## src/rtl/simon_pkg.sv

```systemverilog
// rtl/simon_pkg.sv - shared types, constants and helpers for the Simon game controller
//
// Contents:
//   state_t      : controller FSM states
//   LFSR_POLY    : Galois feedback mask for the 16-bit sequence LFSRs
//   ch_onehot()  : channel index -> 8-bit one-hot (caller slices to NUM_CH)

package simon_pkg;

    localparam logic [15:0] LFSR_POLY = 16'hB400;

    typedef enum logic [2:0] {
        ST_IDLE     = 3'd0,
        ST_PAUSE    = 3'd1,
        ST_PLAY     = 3'd2,
        ST_PLAY_GAP = 3'd3,
        ST_REC      = 3'd4,
        ST_REC_WAIT = 3'd5,
        ST_FAIL     = 3'd6,
        ST_WIN      = 3'd7
    } state_t;

    // Sized for the largest supported channel count (8); narrower
    // configurations compare against the zero-extended switch vector.
    function automatic logic [7:0] ch_onehot(input logic [2:0] ch);
        return 8'b0000_0001 << ch;
    endfunction

endpackage

```

## src/rtl/simon_lfsr.sv

```systemverilog
// rtl/simon_lfsr.sv - 16-bit Galois LFSR with synchronous load and advance enable
//
// Ports:
//   clk      : clock
//   rst      : synchronous reset, active-low; state returns to RST_VAL
//   i_load   : load i_seed into the state (priority over i_en)
//   i_en     : advance the state by one Galois shift
//   i_seed   : value taken on i_load
//   o_state  : low OUT_W bits of the current state

module simon_lfsr
    import simon_pkg::*;
#(
    parameter logic [15:0] RST_VAL = 16'hACE1,
    parameter int          OUT_W   = 16
) (
    input  logic             clk,
    input  logic             rst,
    input  logic             i_load,
    input  logic             i_en,
    input  logic [15:0]      i_seed,
    output logic [OUT_W-1:0] o_state
);

    logic [15:0] r_state;
    logic [15:0] w_next;

    // Right-shifting Galois form: the bit shifted out selects the feedback mask.
    // A nonzero state never maps to zero, so a nonzero seed keeps it alive.
    assign w_next = {1'b0, r_state[15:1]} ^ (r_state[0] ? LFSR_POLY : 16'h0000);

    always_ff @(posedge clk) begin
        if (!rst) begin
            r_state <= RST_VAL;
        end else if (i_load) begin
            r_state <= i_seed;
        end else if (i_en) begin
            r_state <= w_next;
        end
    end

    assign o_state = r_state[OUT_W-1:0];

endmodule

```

## src/rtl/simon_game_ctrl.sv

```systemverilog
// rtl/simon_game_ctrl.sv - parametrised Simon game controller with internal timers and LFSRs
//
// Ports:
//   clk          : clock
//   rst          : synchronous reset, active-low
//   start        : one-cycle pulse; starts a game from IDLE, FAIL or WIN
//   sw           : debounced switch levels, one per channel
//   light        : light drive, one per channel
//   simons_turn  : 1 while the controller owns play (low in REC/REC_WAIT)
//   fini         : 1 in FAIL
//   win          : 1 in WIN
//   score        : current round length

module simon_game_ctrl
    import simon_pkg::*;
#(
    parameter int          NUM_CH     = 4,
    parameter int          MAX_LEN    = 16,
    parameter int          SHOW_CYC   = 50,
    parameter int          MIN_SHOW   = 10,
    parameter int          SPEED_STEP = 2,
    parameter int          GAP_CYC    = 20,
    parameter int          USER_TO    = 500,
    parameter logic [15:0] SEED       = 16'hACE1
) (
    input  logic                             clk,
    input  logic                             rst,
    input  logic                             start,
    input  logic [NUM_CH-1:0]                sw,
    output logic [NUM_CH-1:0]                light,
    output logic                             simons_turn,
    output logic                             fini,
    output logic                             win,
    output logic [$clog2(MAX_LEN+1)-1:0]     score
);

    localparam int CH_W   = $clog2(NUM_CH);
    localparam int SC_W   = $clog2(MAX_LEN + 1);
    localparam int TM_MX1 = (SHOW_CYC > GAP_CYC) ? SHOW_CYC : GAP_CYC;
    localparam int TM_MAX = (TM_MX1 > USER_TO) ? TM_MX1 : USER_TO;
    localparam int TM_W   = $clog2(TM_MAX + 1);

    // Timers count from 0; the "last" value is the final cycle spent in a state.
    localparam logic [TM_W-1:0] GAP_LAST  = TM_W'(GAP_CYC - 1);
    localparam logic [TM_W-1:0] USER_LAST = TM_W'(USER_TO - 1);
    localparam logic [SC_W-1:0] SC_ONE    = SC_W'(1);
    localparam logic [SC_W-1:0] SC_MAX    = SC_W'(MAX_LEN);

    state_t            r_state;
    logic [TM_W-1:0]   r_timer;
    logic [SC_W-1:0]   r_step;
    logic [SC_W-1:0]   r_score;
    logic [15:0]       r_seed;

    state_t            w_state_nxt;
    logic [TM_W-1:0]   w_timer_nxt;
    logic [SC_W-1:0]   w_step_nxt;
    logic [SC_W-1:0]   w_score_nxt;
    logic              w_seed_cap;
    logic              w_game_load;
    logic              w_game_en;

    logic [15:0]       w_free;
    logic [CH_W-1:0]   w_game_ch;
    logic [7:0]        w_onehot8;
    logic [7:0]        w_sw8;
    logic              w_sw_match;
    logic              w_sw_any;
    logic              w_timeout;
    logic              w_last_step;
    logic [31:0]       w_dec;
    logic [31:0]       w_show;
    logic [TM_W-1:0]   w_show_last;

    // Free-running source of per-game seeds; sampled when a game starts.
    simon_lfsr #(
        .RST_VAL (SEED),
        .OUT_W   (16)
    ) u_free_lfsr (
        .clk     (clk),
        .rst     (rst),
        .i_load  (1'b0),
        .i_en    (1'b1),
        .i_seed  (16'h0000),
        .o_state (w_free)
    );

    // Replays the same sequence every round by reloading from r_seed.
    simon_lfsr #(
        .RST_VAL (SEED),
        .OUT_W   (CH_W)
    ) u_game_lfsr (
        .clk     (clk),
        .rst     (rst),
        .i_load  (w_game_load),
        .i_en    (w_game_en),
        .i_seed  (r_seed),
        .o_state (w_game_ch)
    );

    assign w_onehot8   = ch_onehot(3'(w_game_ch));
    assign w_sw8       = 8'(sw);
    assign w_sw_match  = (w_sw8 == w_onehot8);
    assign w_sw_any    = |sw;
    assign w_timeout   = (r_timer == USER_LAST);
    assign w_last_step = (r_step == r_score);

    // Show time shrinks by SPEED_STEP per completed round, floored at MIN_SHOW.
    // Comparing SHOW_CYC against dec+MIN_SHOW avoids an unsigned underflow.
    always_comb begin
        w_dec = (r_score == '0) ? 32'd0
                                : (32'(r_score) - 32'd1) * 32'(SPEED_STEP);
        if (32'(SHOW_CYC) > w_dec + 32'(MIN_SHOW)) begin
            w_show = 32'(SHOW_CYC) - w_dec;
        end else begin
            w_show = 32'(MIN_SHOW);
        end
        w_show_last = TM_W'(w_show - 32'd1);
    end

    always_comb begin
        w_state_nxt = r_state;
        w_timer_nxt = r_timer;
        w_step_nxt  = r_step;
        w_score_nxt = r_score;
        w_seed_cap  = 1'b0;
        w_game_load = 1'b0;
        w_game_en   = 1'b0;

        case (r_state)
            ST_IDLE, ST_FAIL, ST_WIN: begin
                if (start) begin
                    w_state_nxt = ST_PAUSE;
                    w_score_nxt = SC_ONE;
                    w_step_nxt  = '0;
                    w_timer_nxt = '0;
                    w_seed_cap  = 1'b1;
                end
            end

            ST_PAUSE: begin
                if (r_timer == GAP_LAST) begin
                    w_state_nxt = ST_PLAY;
                    w_timer_nxt = '0;
                    w_step_nxt  = SC_ONE;
                    w_game_load = 1'b1;
                end else begin
                    w_timer_nxt = r_timer + 1'b1;
                end
            end

            ST_PLAY: begin
                if (r_timer == w_show_last) begin
                    w_state_nxt = ST_PLAY_GAP;
                    w_timer_nxt = '0;
                end else begin
                    w_timer_nxt = r_timer + 1'b1;
                end
            end

            ST_PLAY_GAP: begin
                if (r_timer == GAP_LAST) begin
                    w_timer_nxt = '0;
                    if (w_last_step) begin
                        // Whole round shown: rewind the sequence for the user.
                        w_state_nxt = ST_REC;
                        w_step_nxt  = SC_ONE;
                        w_game_load = 1'b1;
                    end else begin
                        w_state_nxt = ST_PLAY;
                        w_step_nxt  = r_step + 1'b1;
                        w_game_en   = 1'b1;
                    end
                end else begin
                    w_timer_nxt = r_timer + 1'b1;
                end
            end

            ST_REC: begin
                w_timer_nxt = r_timer + 1'b1;
                if (w_timeout) begin
                    w_state_nxt = ST_FAIL;
                end else if (w_sw_match) begin
                    w_state_nxt = ST_REC_WAIT;
                end else if (w_sw_any) begin
                    w_state_nxt = ST_FAIL;
                end
            end

            ST_REC_WAIT: begin
                // Press and release share one timeout window.
                w_timer_nxt = r_timer + 1'b1;
                if (w_timeout) begin
                    w_state_nxt = ST_FAIL;
                end else if (!w_sw_any) begin
                    w_timer_nxt = '0;
                    if (w_last_step) begin
                        if (r_score == SC_MAX) begin
                            w_state_nxt = ST_WIN;
                        end else begin
                            w_state_nxt = ST_PAUSE;
                            w_score_nxt = r_score + 1'b1;
                        end
                    end else begin
                        w_state_nxt = ST_REC;
                        w_step_nxt  = r_step + 1'b1;
                        w_game_en   = 1'b1;
                    end
                end
            end

            default: begin
                w_state_nxt = ST_IDLE;
            end
        endcase
    end

    always_ff @(posedge clk) begin
        if (!rst) begin
            r_state <= ST_IDLE;
            r_timer <= '0;
            r_step  <= '0;
            r_score <= '0;
            r_seed  <= SEED;
        end else begin
            r_state <= w_state_nxt;
            r_timer <= w_timer_nxt;
            r_step  <= w_step_nxt;
            r_score <= w_score_nxt;
            if (w_seed_cap) begin
                r_seed <= w_free;
            end
        end
    end

    always_comb begin
        light       = '0;
        simons_turn = 1'b1;
        fini        = 1'b0;
        win         = 1'b0;
        case (r_state)
            ST_IDLE:     light = '1;
            ST_PLAY:     light = w_onehot8[NUM_CH-1:0];
            ST_REC: begin
                light       = sw;
                simons_turn = 1'b0;
            end
            ST_REC_WAIT: begin
                light       = sw;
                simons_turn = 1'b0;
            end
            ST_FAIL:     fini = 1'b1;
            ST_WIN: begin
                light = '1;
                win   = 1'b1;
            end
            default:     light = '0;
        endcase
    end

    assign score = r_score;

endmodule
```

## config.mk

```make
export PLATFORM = asap7
export DESIGN_NAME = simon_game_ctrl
export DESIGN_NICKNAME = d
export VERILOG_FILES = /design/src/rtl/simon_pkg.sv /design/src/rtl/simon_lfsr.sv /design/src/rtl/simon_game_ctrl.sv
export SDC_FILE = /design/constraint.sdc
export NUM_CORES = 1
export LEC_CHECK = 0
export ABC_AREA = 1
export BUFFER_PORTS_ARGS = -buffer_cell BUFx3_ASAP7_75t_R
export CAP_MARGIN = 25
export CORE_MARGIN = 1
export CORE_UTILIZATION = 62
export CORNER = BC
export CTS_CLUSTER_DIAMETER = 20
export CTS_CLUSTER_SIZE = 16
export DETAILED_ROUTE_END_ITERATION = 8
export GPL_TIMING_DRIVEN = 0
export PLACE_DENSITY_LB_ADDON = 0.08
export SYNTH_ARGS = -nofsm -noshare
export SYNTH_HDL_FRONTEND = slang
export SYNTH_HIERARCHICAL = 1
export SYNTH_MINIMUM_KEEP_SIZE = 0
export SYNTH_SLANG_ARGS = --single-unit
```

## constraint.sdc

```tcl
# times in ps, capacitances in fF
create_clock -name clk -period 310 [get_ports clk]
set_input_delay 0 -clock clk [delete_from_list [all_inputs] [get_ports clk]]
set_output_delay 0 -clock clk [all_outputs]
set_load 2 [all_outputs]
```

==> results of run 1 <==
-- flip-flops by register name, indices dropped and copies added, names as in the netlist --
| name | cells |
|---|---|
| r_seed | 16 |
| r_state | 3 |
| r_step | 5 |
| r_timer | 9 |
| score | 5 |
| u_free_lfsr/o_state | 16 |
| u_game_lfsr/r_state | 16 |
-- per-stage QoR --
stage / worst slack [ps] / util [%] / area (um2) / hold slack [ps]
after floorplan: 57.4 / - / 72.2 / 10.6
after global placement: 37.6 / 67.6 / 76.1 / 31.3
after detailed placement: 36.4 / 67.6 / 76.1 / 31.3
after CTS: 39.2 / 69.5 / 78.3 / 1.87
after global routing: 27.7 / 69.5 / 78.3 / 0.162
final: 38.3 / 69.5 / 78.3 / 1.82
-- worst paths after layout --
check,start,slack [ps],cells after the start,end
max,r_timer[4],38,12,u_game_lfsr/r_state[10]
min,start,2,5,r_timer[0]
max reg2reg,r_timer[4],38,12,u_game_lfsr/r_state[10]
min reg2reg,u_free_lfsr/o_state[1],45,2,u_free_lfsr/o_state[0]
-- worst reg2reg max path, stage delays in order, from the launching register on --
cell and delay (ps):
DFFHQNx1 51, INVx1 31, AND4x1 28, AND3x1 26, NOR2x1 15, AND2x2 18, INVx1 7, AOI21x1 14
NOR2x2 20, INVx1 20, NOR2x1 12, NOR2x1 13, NAND2x2 9
-- cell families after synthesis --
| group | after synthesis | synth area share [%] |
|---|---|---|
| AOI/OAI and AO/OA | 150 | 22.9 |
| xor gates and xnor gates | 32 | 7.18 |
| buffers and inverters | 121 | 11.4 |
| DFF | 70 | 28.6 |
| other | 2 | 0.122 |
| and+or+nand+nor | 211 | 29.8 |
-- report_power, final --
part           switching (uW)  internal, uW  total, uW
registers                24.6           414        438
logic                     351           260        611
clock network             124           148        272
-- per-layer routing --
metal	track usage (%)	wire, um
M2	19.0	447
M3	20.8	638
M4	1.83	44
M5	2.19	24
M6	0	0
M7	0	0
-- timing repair --
action	CTS	global route
hold buffers	3	0
setup buffers	0	0
hold endpoints to repair	22	0
gates resized for setup	0	0
-- final cells by class --
class	instances	area (um2)	share of cell area, %
Inverter	95	4.68	5.98
Clock inverter	1	0.0729	0.0931
Buffer	26	3.47	4.43
Timing Repair Buffer	21	1.79	2.29
Tie cell	20	0.875	1.12
Tap cell	78	2.27	2.91
Sequential cell	70	20.4	26.1
Clock buffer	15	1.90	2.42
Multi-Input combinational cell	393	42.8	54.7
-- synth_stat cells, types with 11 or more instances --
cell type  instances  area share (%)
XOR2x2            25             5.6
AND2x2            30             3.7
OA21x2            31             4.4
INVx2             11            0.90
AO21x1            31             3.8
NOR2x1            42             5.1
NAND2x1           71             8.7
AOI21x1           63              10
NOR2x2            15             3.1
DFFHQNx1          70              29
OAI21x1           15             2.4
AND3x1            17             2.1
INVx1             78             4.8
==> flow_metrics.env, run 1 <==
export IMPL_status="finished clean"
export IMPL_instances_no_fill=719
export IMPL_yosys_warnings=34
export IMPL_syn_avg_cell_area_um2=0.122
export IMPL_drc=0
export IMPL_path_cells="INVx1, AND4x1, AND3x1, NOR2x1, AND2x2, INVx1, AOI21x1, NOR2x2, INVx1, NOR2x1, NOR2x1, NAND2x2"
export IMPL_final_common_cell="INVx1"
export IMPL_numClockSinks=70
export IMPL_fin_crit_ps=272
export IMPL_end_kind="flop"
export IMPL_hold_viol=0
export IMPL_diodes=0
export IMPL_critPathKind="flop to flop"
export IMPL_wire_per_inst_um=1.61
export IMPL_io_pins=19
export IMPL_viasPerCell=6.33
export IMPL_setup_violations=0
export IMPL_cts_tree="built"
export IMPL_grt_overflow=0
export IMPL_grt_pass1_wl_mm=1.96
export IMPL_root_buffer="BUFx4"
export IMPL_clockBufferDepth=2
export IMPL_htree_levels=3
export IMPL_area_delta_synth_final_pct=9.55
export IMPL_initial_core_util_pct=63.5
export IMPL_rsz0062_at_grt="no"
export IMPL_hpwlAfterDp_um=919
export IMPL_final_fill_count=626
export IMPL_wirelength_mm=1.15
export IMPL_netlist_instances=586
export IMPL_slew_headroom_pct=80.0
export IMPL_cpLargestDelayFamily="simple AND/OR/NAND/NOR gates"
export IMPL_crit_arrival_ps=310
export IMPL_die_x_um=12.7
export IMPL_tightest_slew_ps=64.0
export IMPL_gp_congestion=0.575
export IMPL_cap_violations=0
export IMPL_insertion_delay_ps=47
export IMPL_yosysSeqAreaShare_pct=28.6
export IMPL_slowest_stage="DFFHQNx1"
export IMPL_cp_num_buf_inv=3
export IMPL_grtUsageTotal_pct=9.12
export IMPL_grt_pass1_vias=4395
export IMPL_async_reset_ff_share_pct=0
export IMPL_grt_max_degree=12
export IMPL_worst_ir_drop_vdd_v=0.00782
export IMPL_synthDistinctLibCells=39
export IMPL_dp_cells=700
export IMPL_fin_crit_sh_pct=87.6
export IMPL_slew_violations=0
export IMPL_critPathMaxStageDelay_ps=51
export IMPL_final_layout_size_suffix_gt1_share_pct=32.0
export IMPL_power_uw=1320
export IMPL_cts_made_buffers=9
export IMPL_cp_required_ps=349
export IMPL_first_iter_violations=38
export IMPL_worstSetupStartpointType="flop"
export IMPL_ant_nets=0
export IMPL_synthFlopType="DFFHQNx1"
export IMPL_die_y_um=12.7
export IMPL_clk_pin_slew_ps=18
export IMPL_max_clock_freq_mhz=3680
export IMPL_hold_path_class="input port to flop"
export IMPL_vias=4554
export IMPL_finalSetupTns_ps=0
export IMPL_dieArea_um2=162
export IMPL_ys_ff_latch=70
export IMPL_p_leak_uw=0.0531
export IMPL_num_rows=39
export IMPL_powerDensity_nw_per_um2=16900
export IMPL_crit_fanout=6
export IMPL_port_buffers=18
export IMPL_core_um2=113
export IMPL_finalNetCount=643
export IMPL_final_cell_mix="INVx1, NAND2x1, DFFHQNx1, AOI21x1, NOR2x1"
export IMPL_clock_skew_ps=3.91
export IMPL_synthesis_area_um2=71.4
export IMPL_drt_pass1_iterations=4
No activity file was read; power rests on OpenSTA's default activity.
==> run 2, diff against run 1 <==
--- a/config.mk
+++ b/config.mk
@@ -16,6 +16,7 @@
 export DETAILED_ROUTE_END_ITERATION = 8
 export GPL_TIMING_DRIVEN = 0
 export PLACE_DENSITY_LB_ADDON = 0.08
+export SETUP_SLACK_MARGIN = 40.0
 export SYNTH_ARGS = -nofsm -noshare
 export SYNTH_HDL_FRONTEND = slang
 export SYNTH_HIERARCHICAL = 1
==> flow_metrics.env, run 2 (synthesis gave the netlist of run 1 again) <==
export IMPL_grt_pass1_wl_mm=1.96
export IMPL_dp_slack_ps=36.4
export IMPL_final_cell_mix="INVx1, NAND2x1, DFFHQNx1, AOI21x1, NOR2x1"
export IMPL_swShare_pct=37.8
export IMPL_fin_crit_ps=261
export IMPL_clk_pin_slew_ps=20
export IMPL_hold_viol=0
export IMPL_cp_required_ps=350
export IMPL_hold_path_class="input port to flop"
export IMPL_finalSetupTns_ps=0
export IMPL_clockBufferDepth=2
export IMPL_cts_tree="built"
export IMPL_crit_arrival_ps=301
export IMPL_slew_headroom_pct=81.4
export IMPL_tightest_slew_ps=59.4
export IMPL_hpwlAfterDp_um=919
export IMPL_num_rows=39
export IMPL_initial_core_util_pct=63.5
export IMPL_core_um2=113
export IMPL_m4_length_um=41
export IMPL_ant_nets=0
export IMPL_root_buffer="BUFx4"
export IMPL_fin_ws_ps=48.7
export IMPL_rsz0062_at_grt="no"
export IMPL_crit_fanout=9
export IMPL_wire_per_inst_um=1.60
export IMPL_dieArea_um2=162
export IMPL_wl_m2_um=450
export IMPL_setup_violations=0
export IMPL_numClockSinks=70
export IMPL_seqPwrFrac_pct=32.9
export IMPL_switchingPower_uw=502
export IMPL_p_int_uw=827
export IMPL_dp_cells=700
export IMPL_worst_ir_drop_vdd_v=0.00789
export IMPL_grtUsageTotal_pct=9.12
export IMPL_p_leak_uw=0.0539
export IMPL_clock_skew_ps=4.16
export IMPL_drt_pass1_iterations=4
export IMPL_wl_m3_um=643
export IMPL_io_pins=19
export IMPL_instances_no_fill=725
export IMPL_worstSetupStartpointType="flop"
export IMPL_cap_violations=0
export IMPL_slew_violations=0
export IMPL_diodes=0
export IMPL_first_iter_violations=45
export IMPL_gp_congestion=0.575
export IMPL_htree_levels=3
export IMPL_critPathKind="flop to flop"
export IMPL_drc=0
export IMPL_port_buffers=18
export IMPL_grt_max_degree=12
export IMPL_power_frac_comb_pct=46.6
export IMPL_area_delta_synth_final_pct=10.3
export IMPL_grt_overflow=0
export IMPL_final_common_cell="INVx1"
export IMPL_die_y_um=12.7
export IMPL_end_kind="flop"
export IMPL_final_core_util_pct=70.0
export IMPL_max_clock_freq_mhz=3830
export IMPL_status="finished clean"
export IMPL_insertion_delay_ps=48
export IMPL_die_x_um=12.7
export IMPL_cts_made_buffers=9
export IMPL_final_layout_size_suffix_gt1_share_pct=33.1
export IMPL_grt_pass1_vias=4394
export IMPL_viasPerCell=6.36
export IMPL_placed_cell_area_um2=76.1
export IMPL_powerDensity_nw_per_um2=16900
export IMPL_design_area_um2=78.8
export IMPL_vias=4610
export IMPL_finalNetCount=649
export IMPL_fin_crit_sh_pct=84.3
export IMPL_wirelength_mm=1.16
export IMPL_clockPowerShare_pct=20.5
## run 2: changes by cell type in the layout (fill, tap and decap cells not counted)
cell / previous run / this run
DFFHQNx2: 0 / 1
BUFx3: 20 / 25
NOR2x2: 15 / 16
INVx1: 78 / 77
INVx2: 11 / 12
BUFx12: 0 / 1
NOR2x1: 42 / 41
DFFHQNx1: 70 / 69
BUFx2: 12 / 13
BUFx12f: 4 / 3
## run 2: routing by layer
| layer | up-vias | share of wire [%] | track usage [%] |
|---|---|---|---|
| M7 | - | 0 | 0 |
| M6 | 0 | 0 | 0 |
| M5 | 0 | 2.1 | 2.19 |
| M4 | 28 | 3.5 | 1.83 |
| M3 | 134 | 55 | 20.8 |
| M2 | 2501 | 39 | 19.0 |
| M1 | 1947 | - | - |
## run 2: power groups by stage
| stage | clock, uW | sequential [uW] | combinational [uW] |
|---|---|---|---|
| 3_3_place_gp | 0 | 451 | 602 |
| 5_1_grt | 286 | 439 | 644 |
| 4_1_cts | 275 | 439 | 609 |
| 2_1_floorplan | 0 | 449 | 530 |
| 3_5_place_dp | 0 | 451 | 607 |
| 6_report | 272 | 438 | 619 |
## run 2: stage by stage
step	hold slack, ps	total power (uW)
after floorplan	10.6	979
after global placement	31.3	1050
after detailed placement	31.3	1060
after CTS	1.87	1320
after global routing	3.83	1370
final	3.25	1330
## run 2: path summary, 6_finish.rpt
check / slack [ps] / startpoint / endpoint / cells after the start
hold / removal: 3 / rst / r_step[3] / 5
hold reg to reg: 45 / u_free_lfsr/o_state[1] / u_free_lfsr/o_state[0] / 2
setup / recovery: 49 / score[0] / r_timer[8] / 14
setup reg to reg: 49 / score[0] / r_timer[8] / 14
## run 2: critical path: stages, from the launching register on
cell	delay, ps
DFFHQNx1	42
BUFx12	24
NAND2x1	14
NOR2x1	10
NAND2x1	13
OAI21x1	15
NAND2x2	12
NAND2x1	8
NOR2x1	12
XOR2x2	23
NAND2x1	11
OAI21x1	13
AO21x1	21
BUFx10	21
NOR2x2	9
## run 2: layout make-up
cell class | count | area [um2]
flip-flops and latches | 70 | 20.4
plain buffers | 26 | 3.44
clock buffers | 15 | 1.90
fillers | 626 | 33.8
tie cells | 20 | 0.875
multi-input cells | 393 | 42.9
inverters | 95 | 4.69
repair buffers | 27 | 2.30
clock inverters | 1 | 0.0729
well taps | 78 | 2.27
## run 2: timing repair
item,in CTS,in global routing
gates resized for setup,1,3
hold endpoints to repair,22,1
setup endpoints to repair,1,10
hold buffers,3,1
setup buffers,0,5
pin swaps,0,2
==> run 3, diff against run 2 <==
==> constraint.sdc (replaced) <==
# times in ps, capacitances in fF
create_clock -name clk -period 250 [get_ports clk]
set_input_delay 0 -clock clk [delete_from_list [all_inputs] [get_ports clk]]
set_output_delay 0 -clock clk [all_outputs]
set_load 2 [all_outputs]
==> flow_metrics.env, run 3 (synthesis gave the netlist of run 1 again) <==
export IMPL_wirelength_mm=1.23
export IMPL_cts_made_buffers=9
export IMPL_crit_reg2reg_capture="u_game_lfsr/r_state[15]"
export IMPL_wire_per_inst_um=1.64
export IMPL_design_area_um2=84.0
export IMPL_drt_pass1_iterations=4
export IMPL_min_to="r_seed[0]"
export IMPL_fin_crit_sh_pct=100
export IMPL_hold_viol=0
export IMPL_slowest_stage="DFFHQNx1"
export IMPL_powerDensity_nw_per_um2=21900
export IMPL_r2r_start="score[0]"
export IMPL_final_cell_mix="INVx1, DFFHQNx1, AOI21x1, NAND2x1, BUFx3"
export IMPL_hold_path_class="input port to flop"
export IMPL_fin_ws_ps=-0.335
export IMPL_viasPerCell=6.34
export IMPL_area_delta_synth_final_pct=17.6
export IMPL_clk_pin_slew_ps=16
export IMPL_m4_length_um=53
export IMPL_p_leak_uw=0.0607
export IMPL_crit_fanout=7
export IMPL_critPathMaxStageDelay_ps=41
export IMPL_wl_m3_um=700
export IMPL_dieArea_um2=162
export IMPL_io_pins=19
export IMPL_insertion_delay_ps=47
export IMPL_numClockSinks=70
export IMPL_cap_violations=0
export IMPL_diodes=0
export IMPL_cp_num_buf_inv=4
export IMPL_final_common_cell="INVx1"
export IMPL_critPathKind="flop to flop"
export IMPL_hpwlAfterDp_um=935
export IMPL_fin_crit_ps=250
export IMPL_cp_depth=12
export IMPL_tightest_slew_ps=55.6
export IMPL_first_iter_violations=70
export IMPL_grt_max_degree=12
export IMPL_num_rows=39
export IMPL_whs_path_depth=5
export IMPL_final_fill_count=583
export IMPL_path_cells="BUFx12, BUFx4f, XOR2x2, NOR2x1, AND3x4, AO21x1, AND3x4, BUFx12f, NOR2x2, BUFx6f, NAND2x2, NAND3x1"
export IMPL_grtUsageTotal_pct=9.60
export IMPL_end_kind="flop"
export IMPL_die_x_um=12.7
export IMPL_status="finished with violations"
export IMPL_r2r_cells=12
export IMPL_placed_cell_area_um2=77.3
export IMPL_rsz0062_at_grt="yes"
export IMPL_worstSetupStartpointType="flop"
export IMPL_worst_ir_drop_vdd_v=0.0112
export IMPL_crit_top_cell="AND3x4"
export IMPL_ant_nets=0
export IMPL_multi_input_comb_area_um2=44.5
export IMPL_wl_m2_um=457
export IMPL_final_layout_size_suffix_gt1_share_pct=40.1
export IMPL_htree_levels=3
export IMPL_vias=4765
export IMPL_setup_violations=1
export IMPL_power_uw=1840
export IMPL_grt_pass1_vias=4631
export IMPL_die_y_um=12.7
export IMPL_crit_arrival_ps=286
export IMPL_violations="negative setup slack"
export IMPL_holdCritStartpoint="rst"
export IMPL_seq_area_um2=20.4
export IMPL_clock_skew_ps=3.26
export IMPL_slew_headroom_pct=82.6
export IMPL_initial_core_util_pct=63.5
export IMPL_drc=0
export IMPL_grt_overflow=0
export IMPL_grt_pass1_wl_mm=2.08
export IMPL_reg2reg_slack_ps=-0.3
export IMPL_core_um2=113
export IMPL_clockBufferDepth=2
export IMPL_gp_congestion=0.572
export IMPL_cts_tree="built"
export IMPL_cpLargestDelayFamily="simple AND/OR/NAND/NOR gates"
export IMPL_port_buffers=18
export IMPL_max_clock_freq_mhz=3990
export IMPL_cp_required_ps=285
export IMPL_finalNetCount=675
export IMPL_root_buffer="BUFx4"
export IMPL_slew_violations=0
## run 3: cell types whose count changed in the layout (fill, tap and decap cells not counted), sizes merged
cell	before	now
BUF	68	95
INV	96	95
## run 3: tightest hold or removal path: stages
cell,delay [ps]
BUFx2,10
BUFx3,12
INVx1,15
AO21x1,17
AO21x1,13
## run 3: what timing repair did
item | 4_1_cts | 5_1_grt
setup buffers | 23 | 4
hold buffers | 4 | 0
hold endpoints to repair | 22 | 0
gates cloned | 4 | 0
resized for setup | 22 | 9
setup endpoints to repair | 47 | 48
pin swaps | 21 | 19
## run 3: final cells by class
class | instances | share of cell area (%)
clock buffer | 16 | 2.76
multi-input combinational | 393 | 52.9
sequential | 70 | 24.3
buffer | 26 | 4.41
inverter | 95 | 5.81
tie | 20 | 1.04
tap | 78 | 2.71
timing repair buffer | 53 | 6.02
## run 3: power by group
group / internal [uW] / switching [uW] / leakage (uW) / total [uW]
clock: 239 / 153 / 0.00200 / 392
combinational: 424 / 486 / 0.0480 / 910
sequential: 513 / 29.0 / 0.0107 / 542
total: 1180 / 668 / 0.0607 / 1840
## run 3: layer usage
metal / up-vias / share of wire (%) / global-route usage, %
M7: - / 0 / 0
M6: 0 / 0 / 0
M4: 24 / 4.3 / 1.56
M3: 148 / 57 / 22.5
M1: 1998 / - / -
M5: 0 / 1.8 / 2.37
M2: 2595 / 37 / 19.6
## run 3: per-stage QoR
step	hold slack (ps)	setup WS [ps]	std cells	utilization [%]	setup TNS, ps
finish	8.08	-0.335	751	74.6	-0.335
global route	6.50	-6.82	751	74.6	-107
CTS	6.07	2.40	747	73.9	0
detailed placement	31.5	-17.6	700	68.6	-204
global placement	31.2	-15.8	700	68.6	-159
floorplan	10.6	-2.33	604	-	-15.8
## run 3: worst max-delay path by stage
stage                  start                 endpoint
floorplan           score[0]               r_timer[8]
global placement    score[0]               r_timer[8]
detailed placement  score[0]               r_timer[8]
CTS                 score[0]               r_timer[5]
global route        score[0]               r_timer[5]
finish              score[0]  u_game_lfsr/r_state[15]
